## config.mk

```make
export PLATFORM = ihp-sg13g2
export DESIGN_NAME = knn_query_sequencer
export DESIGN_NICKNAME = d
export VERILOG_FILES = /design/src/rtl/knn_query_sequencer.sv
export SDC_FILE = /design/constraint.sdc
export NUM_CORES = 1
export LEC_CHECK = 0
export ABC_AREA = 0
export BUFFER_PORTS_ARGS = -buffer_cell sg13g2_buf_2
export CAP_MARGIN = 20
export CORE_ASPECT_RATIO = 1.4
export CORE_MARGIN = 22
export CORE_UTILIZATION = 61
export CTS_BUF_LIST = sg13g2_buf_16
export DETAILED_ROUTE_END_ITERATION = 10
export PLACE_DENSITY = 0.92
export SYNTH_ARGS = -nofsm -noshare
export SYNTH_HDL_FRONTEND = slang
export SYNTH_SLANG_ARGS = --single-unit
```

## constraint.sdc

```tcl
create_clock -name clk -period 7.2 [get_ports clk]
set_input_delay 1.8 -clock clk [delete_from_list [all_inputs] [get_ports clk]]
set_output_delay 1.8 -clock clk [all_outputs]
set_load 0.01 [all_outputs]
```

## src/rtl/knn_query_sequencer.sv

```systemverilog
// Training-set buffer and query sequencer that drives the KNN core and returns its prediction.
// Optional watchdog on the prediction wait is enabled by defining KNN_TIMEOUT_EN.
module knn_query_sequencer #(
  parameter int unsigned DATA_WIDTH = 8,
  parameter int unsigned FEATURES   = 8,
  parameter int unsigned DEPTH      = 16,
  parameter int unsigned TIMEOUT    = 255,
  localparam int unsigned VW        = DATA_WIDTH * FEATURES,
  localparam int unsigned CW        = $clog2(DEPTH + 1)
) (
  input  logic          clk,
  input  logic          rst,
  input  logic          wr_en,
  input  logic [VW-1:0] wr_data,
  input  logic          wr_label,
  input  logic          clr,
  input  logic          test_valid,
  input  logic [VW-1:0] test_data,
  output logic          test_ready,
  output logic [VW-1:0] train_data_o,
  output logic          train_label_o,
  output logic          data_valid_o,
  output logic          training_done_o,
  output logic [VW-1:0] test_data_o,
  input  logic          pred_valid_i,
  input  logic          pred_label_i,
  output logic          result_valid,
  output logic          result_label,
  output logic          result_err,
  input  logic          result_ready,
  output logic [CW-1:0] count,
  output logic          full,
  output logic          busy
);

  localparam int unsigned IW = (DEPTH > 1) ? $clog2(DEPTH) : 1;

  typedef enum logic [2:0] {StIdle, StStream, StDone, StWait, StResult} state_e;

  state_e        state_q, state_d;
  logic [CW-1:0] count_q, count_d;
  logic [CW-1:0] rd_idx_q, rd_idx_d;
  logic [VW-1:0] train_data_q, train_data_d;
  logic          train_label_q, train_label_d;
  logic          data_valid_q, data_valid_d;
  logic          done_q, done_d;
  logic [VW-1:0] test_data_q, test_data_d;
  logic          result_valid_q, result_valid_d;
  logic          result_label_q, result_label_d;

  // Each entry stores {label, vector}.
  logic [VW:0]   mem_q [DEPTH];

  logic          is_idle;
  logic          full_w;
  logic          wr_fire;
  logic          test_fire;

  assign is_idle   = (state_q == StIdle);
  assign full_w    = (count_q == CW'(DEPTH));
  assign wr_fire   = is_idle && wr_en && !clr && !full_w;
  assign test_fire = test_valid && test_ready;

  assign test_ready      = is_idle && (count_q != '0) && !clr;
  assign train_data_o    = train_data_q;
  assign train_label_o   = train_label_q;
  assign data_valid_o    = data_valid_q;
  assign training_done_o = done_q;
  assign test_data_o     = test_data_q;
  assign result_valid    = result_valid_q;
  assign result_label    = result_label_q;
  assign count           = count_q;
  assign full            = full_w;
  assign busy            = !is_idle;

`ifdef KNN_TIMEOUT_EN
  logic [15:0] wdog_q, wdog_d;
  logic        result_err_q, result_err_d;
  assign result_err = result_err_q;
`else
  logic unused_timeout;
  assign unused_timeout = (TIMEOUT == 0);
  assign result_err     = 1'b0;
`endif

  always_ff @(posedge clk) begin
    if (wr_fire) begin
      mem_q[count_q[IW-1:0]] <= {wr_label, wr_data};
    end
  end

  always_comb begin
    state_d        = state_q;
    count_d        = count_q;
    rd_idx_d       = rd_idx_q;
    train_data_d   = train_data_q;
    train_label_d  = train_label_q;
    data_valid_d   = data_valid_q;
    done_d         = done_q;
    test_data_d    = test_data_q;
    result_valid_d = result_valid_q;
    result_label_d = result_label_q;
`ifdef KNN_TIMEOUT_EN
    wdog_d         = wdog_q;
    result_err_d   = result_err_q;
`endif

    unique case (state_q)
      StIdle: begin
        if (clr) begin
          count_d = '0;
        end else if (wr_fire) begin
          count_d = count_q + CW'(1);
        end
        if (test_fire) begin
          test_data_d                   = test_data;
          data_valid_d                  = 1'b1;
          {train_label_d, train_data_d} = mem_q[0];
          rd_idx_d                      = CW'(1);
          state_d                       = StStream;
        end
      end
      StStream: begin
        if (rd_idx_q == count_q) begin
          data_valid_d = 1'b0;
          done_d       = 1'b1;
          rd_idx_d     = '0;
          state_d      = StDone;
        end else begin
          data_valid_d                  = 1'b1;
          {train_label_d, train_data_d} = mem_q[rd_idx_q[IW-1:0]];
          rd_idx_d                      = rd_idx_q + CW'(1);
        end
      end
      StDone: begin
        done_d  = 1'b0;
        state_d = StWait;
`ifdef KNN_TIMEOUT_EN
        wdog_d  = '0;
`endif
      end
      StWait: begin
        if (pred_valid_i) begin
          result_valid_d = 1'b1;
          result_label_d = pred_label_i;
          state_d        = StResult;
`ifdef KNN_TIMEOUT_EN
          result_err_d   = 1'b0;
        end else if (wdog_q == 16'(TIMEOUT - 1)) begin
          // Prediction gave up on: report an aborted query with a zero label.
          result_valid_d = 1'b1;
          result_label_d = 1'b0;
          result_err_d   = 1'b1;
          state_d        = StResult;
        end else begin
          wdog_d = wdog_q + 16'd1;
`endif
        end
      end
      StResult: begin
        if (result_ready) begin
          result_valid_d = 1'b0;
          state_d        = StIdle;
        end
      end
      default: state_d = StIdle;
    endcase
  end

  always_ff @(posedge clk or posedge rst) begin
    if (rst) begin
      state_q        <= StIdle;
      count_q        <= '0;
      rd_idx_q       <= '0;
      train_data_q   <= '0;
      train_label_q  <= 1'b0;
      data_valid_q   <= 1'b0;
      done_q         <= 1'b0;
      test_data_q    <= '0;
      result_valid_q <= 1'b0;
      result_label_q <= 1'b0;
`ifdef KNN_TIMEOUT_EN
      wdog_q         <= '0;
      result_err_q   <= 1'b0;
`endif
    end else begin
      state_q        <= state_d;
      count_q        <= count_d;
      rd_idx_q       <= rd_idx_d;
      train_data_q   <= train_data_d;
      train_label_q  <= train_label_d;
      data_valid_q   <= data_valid_d;
      done_q         <= done_d;
      test_data_q    <= test_data_d;
      result_valid_q <= result_valid_d;
      result_label_q <= result_label_d;
`ifdef KNN_TIMEOUT_EN
      wdog_q         <= wdog_d;
      result_err_q   <= result_err_d;
`endif
    end
  end

endmodule

```

* Word level (Yosys, flattened, before mapping) *
Memories as Yosys holds them, arrays and structs flattened.
Cells that the tools add are included.

word-level totals
  word-level logic and storage cells = 73
  output and inout port bits = 142
  ROM bits = 0
  input port bits = 137
  memories = 1
  bits in writable memories = 1040
  latch bits = 0
  bits in registers = 146

operators by class
  reductions and logical operators = 23
  divide/modulo/power cells = 0
  add/subtract/negate cells = 2
  eq/ne operators = 11
  $mul = 0
  mux-type cells = 26
  bitwise gates (word level) = 0
  order comparisons = 0
  shifts and indexed selects = 0

memory list
  memory  depth  bits a word  rd ports  clocked after memory_dff  write ports  RTL line  text
  mem_q   16     65           2         0                         1            52        logic [VW:0] mem_q [DEPTH];

operator list
  operator                                              number
  2-to-1 mux 64 bit                                     2
  case mux 64 bit (2 select lines)                      1
  2-to-1 mux 5 bit                                      4
  case mux 3 bit (5 select lines)                       1
  2-to-1 mux 3 bit                                      4
  adder 5 x 1 -> 5 bit (second input constant)          2
  case mux 5 bit (2 select lines)                       1
  AND reduction 2 bit                                   5
  2-to-1 mux 1 bit                                      9
  != test 2 bit (second input constant)                 4
  case mux 1 bit (2 select lines)                       4
  nonzero test 2 bit                                    4
  equality test 3 x 2 -> 1 bit (second input constant)  2
  logical AND 1 bit                                     6
  AND reduction 3 bit                                   2
  equality test 5 bit                                   1
  equality test 5 bit (second input constant)           1
  nonzero test 5 bit                                    1
  AND reduction 4 bit                                   1
  equality test 3 x 1 -> 1 bit (second input constant)  1
  equality test 3 bit (second input constant)           1
  logical NOT 1 bit                                     3
  logical NOT 3 bit                                     1
  != test 2 x 1 -> 1 bit (second input constant)        1

* Logic depth before layout (Yosys ltp) *
Gate-level depths: netlist (run 1).

  depth in word-level cells = 6
  gate-level depth with buffers = 11
  gate-level depth less buffers = 7

* Worst setup path before layout (run 1) *
No wires, ideal clock.

  path kind = input to output
  start = input clr
  end = output test_ready
  arrival time = 2.174 ns
  stages = 3
  path buffers = 1
  setup slack = 3.226 ns
  required time = 5.400 ns
  cell sequence = buf_1 or4_1 a21oi_2

on the way
  longest elaborated chain between the ends = 2

RTL lines
  what               RTL line  text
  from (decl)        16        input logic clr,
  logical NOT 1 bit  64        assign test_ready = is_idle && (count_q != '0) && !clr;
  logical AND 1 bit  64
  to (decl)          19        output logic test_ready,

Every way passes these cells.

* Worst setup path after layout (run 1) *
Same ends and word-level chain as after synthesis.

==> flow_metrics.tcl, run 1 <==
set metrics [dict create \
    initialDrtViolationCount 2827 \
    synth_mux_area_share_pct 30.48 \
    worstHoldPathType "flop to flop" \
    cell_type_with_the_highest_occurrence_count_on_the_critical_path "sg13g2_buf_2" \
    commonest_non_fill_non_tap_cell_in_the_layout "sg13g2_mux2_1" \
    multiInputGateArea_mm2 0.03627 \
    layout_common_cells "sg13g2_mux2_1, sg13g2_dfrbpq_1, sg13g2_tiehi" \
    critical_path_class "input port to output port" \
    fin_tns_setup_ns 0 \
    starting_density_of_the_core_pct 61.50 \
    grt_setup_unrepaired "no" \
    avgSynthCellArea_um2 27.11 \
    coreArea_mm2 0.1630 \
    synthDistinctLibCells 36 \
    vias 36523 \
    root_buffer_selected_by_cts "sg13g2_buf_16" \
    netlist.area_leader.share_pct 57.96 \
    io-pin-count 279 \
    yosys.area.top_type "sg13g2_dfrbpq_1" \
    synth_simple_gate_area_share_pct 2.420 \
    finalPower_w 0.02092 \
    dieArea_mm2 0.2025 \
    cts_setup_buffers 0 \
    antenna_left 0 \
    total_grt_overflow 0 \
    status "complete, but fails checks" \
    clk_path_buf_depth 4 \
    totalWireLength_um 215500 \
    list_of_cells_traversed_by_the_critical_path "buf_2, or4_1, a21oi_2, buf_2" \
    globalRouteTotalUtil_pct 13.52 \
    place_hpwl_um 142000 \
    synth-seq-cells 1186 \
    power.leakage_nw 3852 \
    maxClockFrequency_mhz 242.5 \
    yosysSeqAreaShare_pct 57.96 \
    hold_end "train_data_o[47]" \
    largest_net_degree_at_the_start_of_global_routing 17 \
    grt_pass1_wl_um 316000 \
    worst_tran_pin_value_ns 0.6715 \
    finClkSkew_ns 0.02234 \
    post_synth_main_area_contributors "sg13g2_dfrbpq_1, sg13g2_mux2_1, sg13g2_mux4_1, sg13g2_buf_8, sg13g2_buf_1" \
    depth_of_the_worst_register_to_register_path 13 \
    route.detailed.wl_per_inst_um 40.48 \
    area_growth_pct 17.67 \
    finalHoldViolCount 0 \
    worst_path_largest_cell_delay_ns 0.20 \
    layout_cell_share_with_drive_strength_beyond_1_pct 9.542 \
    layout.nets 5451 \
    drt-vias-per-instance 6.860 \
    worst_setup_hold_path_clk_slew_ns 0.02 \
    finalWorstPathRequiredPeriod_ns 4.124 \
    max_slew_margin_pct 73.22 \
    peakVddDrop_uv 3543 \
    dominant_combinational_cell_family_by_area_after_synthesis "multiplexers" \
    numCtsBuffers 198 \
    globalplace.congestion 0.5710 \
    crit_path_top_delay_cell "sg13g2_or4_1" \
    n_antenna_cell 0 \
    ctsHtreeMaxLevel 5 \
    fanout_violations 1 \
    critPathRequiredTime_ns 5.40 \
    critPathBufInv 2 \
    failed_checks "fanout limit" \
    holdBufCountCts 0 \
    seqCellArea_mm2 0.05810 \
    synth-warning-count 1 \
    cp-end-kind "output port" \
    layout_fillers 5598 \
    timing.max_cap.violations 0 \
    critical_path.reg2reg.startpoint "rd_idx_q[2]" \
    hold_path.startpoint "train_data_o[47]" \
    rrSetupSlack_ns 3.91 \
    timing_max_transition_violations_final 0 \
    chipWidth_um 386.6 \
    path_delay_family "buffers and inverters" \
    setup.worst_path.start "clr" \
    post_cts_resized 0 \
    synthesis.instances 3698 \
    source_to_sink_clock_delay_at_the_later_pin_of_the_worst_skew_pair_ns 0.43 \
    yosys_most_used_dff "sg13g2_dfrbpq_1" \
    die_height_um 523.7 \
    crit_path_max_fanout 6 \
    well_tap_count 0 \
    number_of_antenna_violations_at_the_first_check_in_global_routing 0 \
    synth_compound_gate_area_share_pct 3.186 \
    synthesized_cell_area_mm2 0.1002 \
    hold_path_depth 2 \
    drt_pre_antenna_iters 5 \
    num_rows 126 \
    post_synth_xor_area_fraction_pct 0.08688 \
    min_period_over_period_pct 57.28 \
    cts_num_sinks 1186 \
    post_detailed_route_drc_marker_count 0 \
    buffer_ports.inserted 277 \
    grt_pass1_vias 37388 \
    pwr_cell_area_mw_per_mm2 177.4 \
    critical_path_arrival_ns 2.32 \
    cts_tree "done" \
    crit_path_start_kind "input port" \
    critical_path.reg2reg.endpoint "train_data_o[27]" \
    setup_violations 0 \
]
[cells by family after synthesis]
kind of cell           after synthesis
multiplexers                      1440
flip-flops                        1186
buffers and inverters              464
AO/OA/AOI/OAI                      316
AND/OR/NAND/NOR                    284
XOR/XNOR                             6
other                                2
[routing by layer]
metal   wire, µm  GRT usage (%)  vias to the layer above
Metal3     88050          19.63                     1683
Metal5       368        0.04373                        -
Metal2    113600          35.15                    17943
Metal4     13500         0.8583                       33
Metal1         -              -                    16864
[how the worst max path moves through the flow]
stage                              end  cells past startpoint  slack (ns)
final                       test_ready                      4        3.08
after global routing        test_ready                      4        3.04
after CTS                   test_ready                      4        3.07
after floorplan               count[0]                      1        2.70
after global placement    mem_q[7][63]                      9        3.03
after detailed placement  mem_q[7][63]                      9        2.92
[power breakdown]
part | switching, W | total, W | internal (W)
clock network | 0.00209 | 0.00633 | 0.00424
logic | 0.00194 | 0.00384 | 0.00190
registers | 0.000431 | 0.0108 | 0.0103
total | 0.00445 | 0.0209 | 0.0165
[registers in the layout, indices dropped and copies added (netlist names)]
| signal | flops |
|---|---|
| training_done_o | 1 |
| data_valid_o | 1 |
| result_label | 1 |
| rd_idx_q | 5 |
| train_label_o | 1 |
| mem_q | 1040 |
| result_valid | 1 |
| state_q | 3 |
| count | 5 |
| test_data_o | 64 |
| train_data_o | 64 |
[tightest hold or removal path, delay by kind of cell (launching register included)]
kind | cells | cell delay (ns)
flip-flops | 1 | 0.17
AND/OR/NAND/NOR | 1 | 0.04
AO/OA/AOI/OAI | 1 | 0.04
[final cells by class]
cell class / count / share of cell area, %
Tie cell: 1041 / 6.405
Multi-Input combinational cell: 2046 / 30.75
Clock buffer: 210 / 8.075
Inverter: 57 / 0.2676
Timing Repair Buffer: 784 / 5.250
Sequential cell: 1186 / 49.26
[stage by stage]
| stage | area (µm²) | utilization, % | hold slack, ns | std cells | worst slack [ns] |
|---|---|---|---|---|---|
| 2_1_floorplan | 107800 | - | 0.2873 | 4737 | 2.703 |
| 3_3_place_gp | 108400 | 66.52 | 0.2762 | 5114 | 3.028 |
| 3_5_place_dp | 108400 | 66.52 | 0.2784 | 5114 | 2.918 |
| 4_1_cts | 118000 | 72.37 | 0.2860 | 5324 | 3.066 |
| 5_1_grt | 118000 | 72.37 | 0.3052 | 5324 | 3.043 |
| 6_report | 118000 | 72.37 | 0.2845 | 5324 | 3.076 |
[cell usage after synthesis (all sizes together) (2+ instances only)]
master	count
or2	3
a22oi	78
xnor2	4
nor3	10
nor2b	5
a221oi	27
a21oi	107
nand4	10
mux4	222
nand3	26
xor2	2
mux2	1218
nand2	127
nor2	37
nand2b	24
and2	34
o21ai	94
nand3b	4
buf	407
dfrbpq	1186
nor4	2
a21o	10
inv	57
No activity file was read; power rests on OpenSTA's default activity.
==> run 2: changes to the inputs <==
Settings changed: CORE_UTILIZATION 61 to 60, PLACE_DENSITY 0.92 to 0.91.
Clock period 7.2 ns to 3.8 ns, I/O delays scaled along.
==> flow_metrics.tcl, run 2 (same netlist as run 1, synthesis figures left out) <==
set metrics [dict create \
    routed-wl-metal3_um 88950 \
    globalRouteTotalUtil_pct 13.32 \
    largest_net_degree_at_the_start_of_global_routing 17 \
    maxClockFrequency_mhz 380.1 \
    layout_common_cells "sg13g2_mux2_1, sg13g2_dfrbpq_1, sg13g2_tiehi" \
    vias 36411 \
    chipWidth_um 389.5 \
    finalWorstPathRequiredPeriod_ns 2.631 \
    root_buffer_selected_by_cts "sg13g2_buf_16" \
    critical_path_arrival_ns 2.92 \
    well_tap_count 0 \
    n_antenna_cell 0 \
    max_slew_margin_pct 73.51 \
    power.leakage_nw 3994 \
    min_period_over_period_pct 69.24 \
    antenna_left 0 \
    metal4_wire_length_um 12600 \
    grt_pass1_wl_um 315900 \
    cts_num_sinks 1186 \
    stdcell_area_mm2 0.1183 \
    grt_pass1_vias 36980 \
    totalWireLength_um 216300 \
    layout.nets 5479 \
    worst_setup_hold_path_clk_slew_ns 0.02 \
    coreArea_mm2 0.1657 \
    layout_cell_share_with_drive_strength_beyond_1_pct 10.46 \
    io-pin-count 279 \
    ctsHtreeMaxLevel 5 \
    worstHoldPathType "flop to flop" \
    critPathRequiredTime_ns 4.09 \
    starting_density_of_the_core_pct 60.51 \
    route.detailed.wl_per_inst_um 40.42 \
    timing.max_cap.violations 0 \
    peakVddDrop_uv 13620 \
    total_grt_overflow 0 \
    initialDrtViolationCount 2673 \
    numCtsBuffers 198 \
    status "complete, but fails checks" \
    clk_path_buf_depth 4 \
    dpl-instance-area_mm2 0.1088 \
    place_hpwl_um 144900 \
    buffer_ports.inserted 277 \
    grt_setup_unrepaired "no" \
    globalplace.congestion 0.5759 \
    failed_checks "fanout limit" \
    cts_tree "done" \
    pwr_cell_area_mw_per_mm2 334.4 \
    commonest_non_fill_non_tap_cell_in_the_layout "sg13g2_mux2_1" \
    drt-vias-per-instance 6.803 \
    num_rows 127 \
    critical_path_class "input port to flop" \
    finClkSkew_ns 0.03078 \
    crit_path_start_kind "input port" \
    fanout_violations 1 \
    die_height_um 527.6 \
    crit_path_top_delay_cell "sg13g2_nor3_2" \
    list_of_cells_traversed_by_the_critical_path "buf_2, nor2_2, nand4_1, nor3_2, buf_4, buf_1, mux2_1" \
    finalHoldViolCount 0 \
    setup_violations 0 \
    largest_register_ff_count 1040 \
    source_to_sink_clock_delay_at_the_later_pin_of_the_worst_skew_pair_ns 0.43 \
    cts_setup_buffers 0 \
    worst_path_largest_cell_delay_ns 0.54 \
    area_growth_pct 18.06 \
    crit_path_max_fanout 8 \
    drt_pre_antenna_iters 5 \
    holdBufCountCts 0 \
    cp-end-kind "flop" \
    number_of_antenna_violations_at_the_first_check_in_global_routing 1 \
    fin_tns_setup_ns 0 \
    worst_tran_pin_value_ns 0.6642 \
    post_cts_resized 0 \
    post_detailed_route_drc_marker_count 0 \
    timing_max_transition_violations_final 0 \
    drt-metal2-wl_um 114600 \
    dieArea_mm2 0.2055 \
]
## run 2: cell count changes in the layout (fill, tap and decap cells not counted), sizes merged
cell  previous run  this run
buf            994      1022
## run 2: report_power, final
group / switching (W) / total [W] / internal, W
clock network: 0.00394 / 0.0120 / 0.00804
logic: 0.00362 / 0.00723 / 0.00361
registers: 0.000811 / 0.0204 / 0.0196
total: 0.00836 / 0.0396 / 0.0312
## run 2: per-stage QoR
step / power (W) / cells / hold WS (ns) / util [%] / setup WS, ns
after floorplan: 0.02520 / 4737 / 0.2873 / - / 0.1528
after global placement: 0.02714 / 5142 / 0.2770 / 65.68 / 0.8782
after detailed placement: 0.02735 / 5142 / 0.2795 / 65.68 / 0.8019
after CTS: 0.03943 / 5352 / 0.2855 / 71.43 / 1.265
after global routing: 0.04056 / 5352 / 0.2923 / 71.43 / 1.026
final: 0.03958 / 5352 / 0.2882 / 71.43 / 1.169
## run 2: worst max-delay path: cells and delay by family
kind | cells | cell delay, ns
multiplexers | 1 | 0.23
buffers and inverters | 3 | 0.65
AND/OR/NAND/NOR | 3 | 1.09
## run 2: worst paths after layout
path | from | end | slack [ns] | cells past startpoint
setup reg to reg | rd_idx_q[2] | train_data_o[59] | 1.17 | 10
setup / recovery | clr | mem_q[2][56] | 1.17 | 7
max in group asynchronous | rst | train_data_o[59] | 1.86 | 4
hold / removal | train_data_o[32] | train_data_o[32] | 0.29 | 2
hold reg to reg | train_data_o[32] | train_data_o[32] | 0.29 | 2
min in group asynchronous | rst | train_data_o[19] | 1.27 | 3
## run 2: area by class of cell
cell class	instances	area (µm²)
Clock buffer	210	9526
Tie cell	1041	7555
Inverter	57	315.7
Sequential cell	1186	58100
Multi-Input combinational cell	2046	36270
Fill cell	5835	47330
Timing Repair Buffer	812	6581
## run 2: metal layers
layer | global-route usage (%) | part of all wire, % | vias to the layer above
Metal5 | 0 | 0.073 | -
Metal4 | 0.8274 | 5.8 | 26
Metal3 | 19.36 | 41 | 1579
Metal2 | 34.72 | 53 | 17899
Metal1 | - | - | 16907
==> run 3: changes to the inputs <==
Clock period 3.8 ns to 2.5 ns, I/O delays scaled along.
==> flow_metrics.tcl, run 3 (same netlist as run 1, synthesis figures left out) <==
set metrics [dict create \
    n_antenna_cell 0 \
    largest_register_ff_count 1040 \
    rrSetupSlack_ns 0.34 \
    critical_path.reg2reg.startpoint "rd_idx_q[2]" \
    critical_path_arrival_ns 2.46 \
    min_period_over_period_pct 86.54 \
    route.detailed.wl_per_inst_um 40.77 \
    grt_pass1_vias 37500 \
    largest_net_degree_at_the_start_of_global_routing 17 \
    area_growth_pct 18.77 \
    number_of_antenna_violations_at_the_first_check_in_global_routing 0 \
    source_to_sink_clock_delay_at_the_later_pin_of_the_worst_skew_pair_ns 0.42 \
    num_rows 127 \
    maxClockFrequency_mhz 462.2 \
    cp-end-kind "flop" \
    critPathRequiredTime_ns 2.79 \
    total_grt_overflow 0 \
    grt_setup_unrepaired "no" \
    post_cts_resized 0 \
    setup_violations 0 \
    clk_path_buf_depth 4 \
    antenna_left 0 \
    ctsHtreeMaxLevel 5 \
    fin_tns_setup_ns 0 \
    well_tap_count 0 \
    die_height_um 527.6 \
    worst_tran_pin_value_ns 0.5433 \
    buffer_ports.inserted 277 \
    io-pin-count 279 \
    globalplace.congestion 0.5798 \
    finalWorstPathRequiredPeriod_ns 2.164 \
    initialDrtViolationCount 2630 \
    fanout_violations 1 \
    max_slew_margin_pct 78.33 \
    grt_pass1_wl_um 321100 \
    crit_path_start_kind "flop" \
    numCtsBuffers 198 \
    totalWireLength_um 219800 \
    pwr_cell_area_mw_per_mm2 507.4 \
    holdBufCountCts 0 \
    dieArea_mm2 0.2055 \
    drt-vias-per-instance 6.818 \
    finClkSkew_ns 0.01990 \
    layout_cell_share_with_drive_strength_beyond_1_pct 11.97 \
    chipWidth_um 389.5 \
    starting_density_of_the_core_pct 60.51 \
    depth_of_the_worst_register_to_register_path 8 \
    failed_checks "fanout limit" \
    drt_pre_antenna_iters 5 \
    root_buffer_selected_by_cts "sg13g2_buf_16" \
    layout.nets 5517 \
    timing_max_transition_violations_final 0 \
    layout_common_cells "sg13g2_mux2_1, sg13g2_dfrbpq_1, sg13g2_tiehi" \
    power.leakage_nw 3965 \
    critical_path.reg2reg.endpoint "train_data_o[30]" \
    status "complete, but fails checks" \
    post_detailed_route_drc_marker_count 0 \
    hold_path_depth 2 \
    vias 36749 \
    critical_path_class "flop to flop" \
    hold_end "train_data_o[47]" \
    cts_setup_buffers 0 \
    commonest_non_fill_non_tap_cell_in_the_layout "sg13g2_mux2_1" \
    cts_num_sinks 1186 \
    worst_setup_hold_path_clk_slew_ns 0.02 \
    place_hpwl_um 145300 \
    postLayoutCoreUtil_pct 71.87 \
    worstHoldPathType "flop to flop" \
    hold_path.startpoint "train_data_o[47]" \
    peakVddDrop_uv 10980 \
    coreArea_mm2 0.1657 \
    finalHoldViolCount 0 \
    crit_path_max_fanout 8 \
    cts_tree "done" \
    globalRouteTotalUtil_pct 13.53 \
    timing.max_cap.violations 0 \
]
run 3: worst max path at each step:
stage	from	end	slack (ns)
floorplan	rst	count[0]	0.40
global route	state_q[0]	mem_q[15][47]	0.23
CTS	state_q[0]	mem_q[15][47]	0.37
finish	rd_idx_q[2]	train_data_o[30]	0.34
global placement	clr	mem_q[15][29]	0.31
detailed placement	clr	mem_q[15][32]	0.21
run 3: through the flow:
step / worst slack (ns) / hold WS (ns) / cell area (µm²) / total power [W] / std cells
after CTS: 0.3707 / 0.2882 / 119100 / 0.06015 / 5390
after global placement: 0.3118 / 0.2781 / 109500 / 0.04143 / 5180
after detailed placement: 0.2061 / 0.2801 / 109500 / 0.04175 / 5180
after global routing: 0.2251 / 0.2644 / 119100 / 0.06188 / 5390
final: 0.3365 / 0.2885 / 119100 / 0.06042 / 5390
after floorplan: 0.3963 / 0.2873 / 107800 / 0.03829 / 4737
run 3: per-layer routing:
| layer | global-route usage, % | wire, µm | vias up | share of wire, % |
|---|---|---|---|---|
| Metal4 | 0.8579 | 13230 | 33 | 6.0 |
| Metal3 | 20.13 | 91460 | 1706 | 42 |
| Metal1 | - | - | 16980 | - |
| Metal5 | 0.01968 | 327 | - | 0.15 |
| Metal2 | 34.67 | 114700 | 18030 | 52 |
run 3: report_power, final:
group	internal, W	total, W	switching (W)
clock network	0.0122	0.0182	0.00599
logic	0.00562	0.0112	0.00561
registers	0.0297	0.0310	0.00125
total	0.0476	0.0604	0.0128
run 3: area by class of cell:
class	instances	area, µm²
Sequential cell	1186	58100
Multi-Input combinational cell	2046	36270
Timing Repair Buffer	850	7299
Fill cell	5801	46610
Tie cell	1041	7555
Inverter	57	317.5
Clock buffer	210	9526
run 3: worst max-delay path, stage by stage (launching register included):
cell             delay (ns)
sg13g2_dfrbpq_1        0.38
sg13g2_buf_2           0.24
sg13g2_buf_2           0.21
sg13g2_buf_1           0.34
sg13g2_mux4_1          0.23
sg13g2_mux2_1          0.16
sg13g2_o21ai_1         0.12
sg13g2_a22oi_1         0.19
sg13g2_mux2_1          0.16
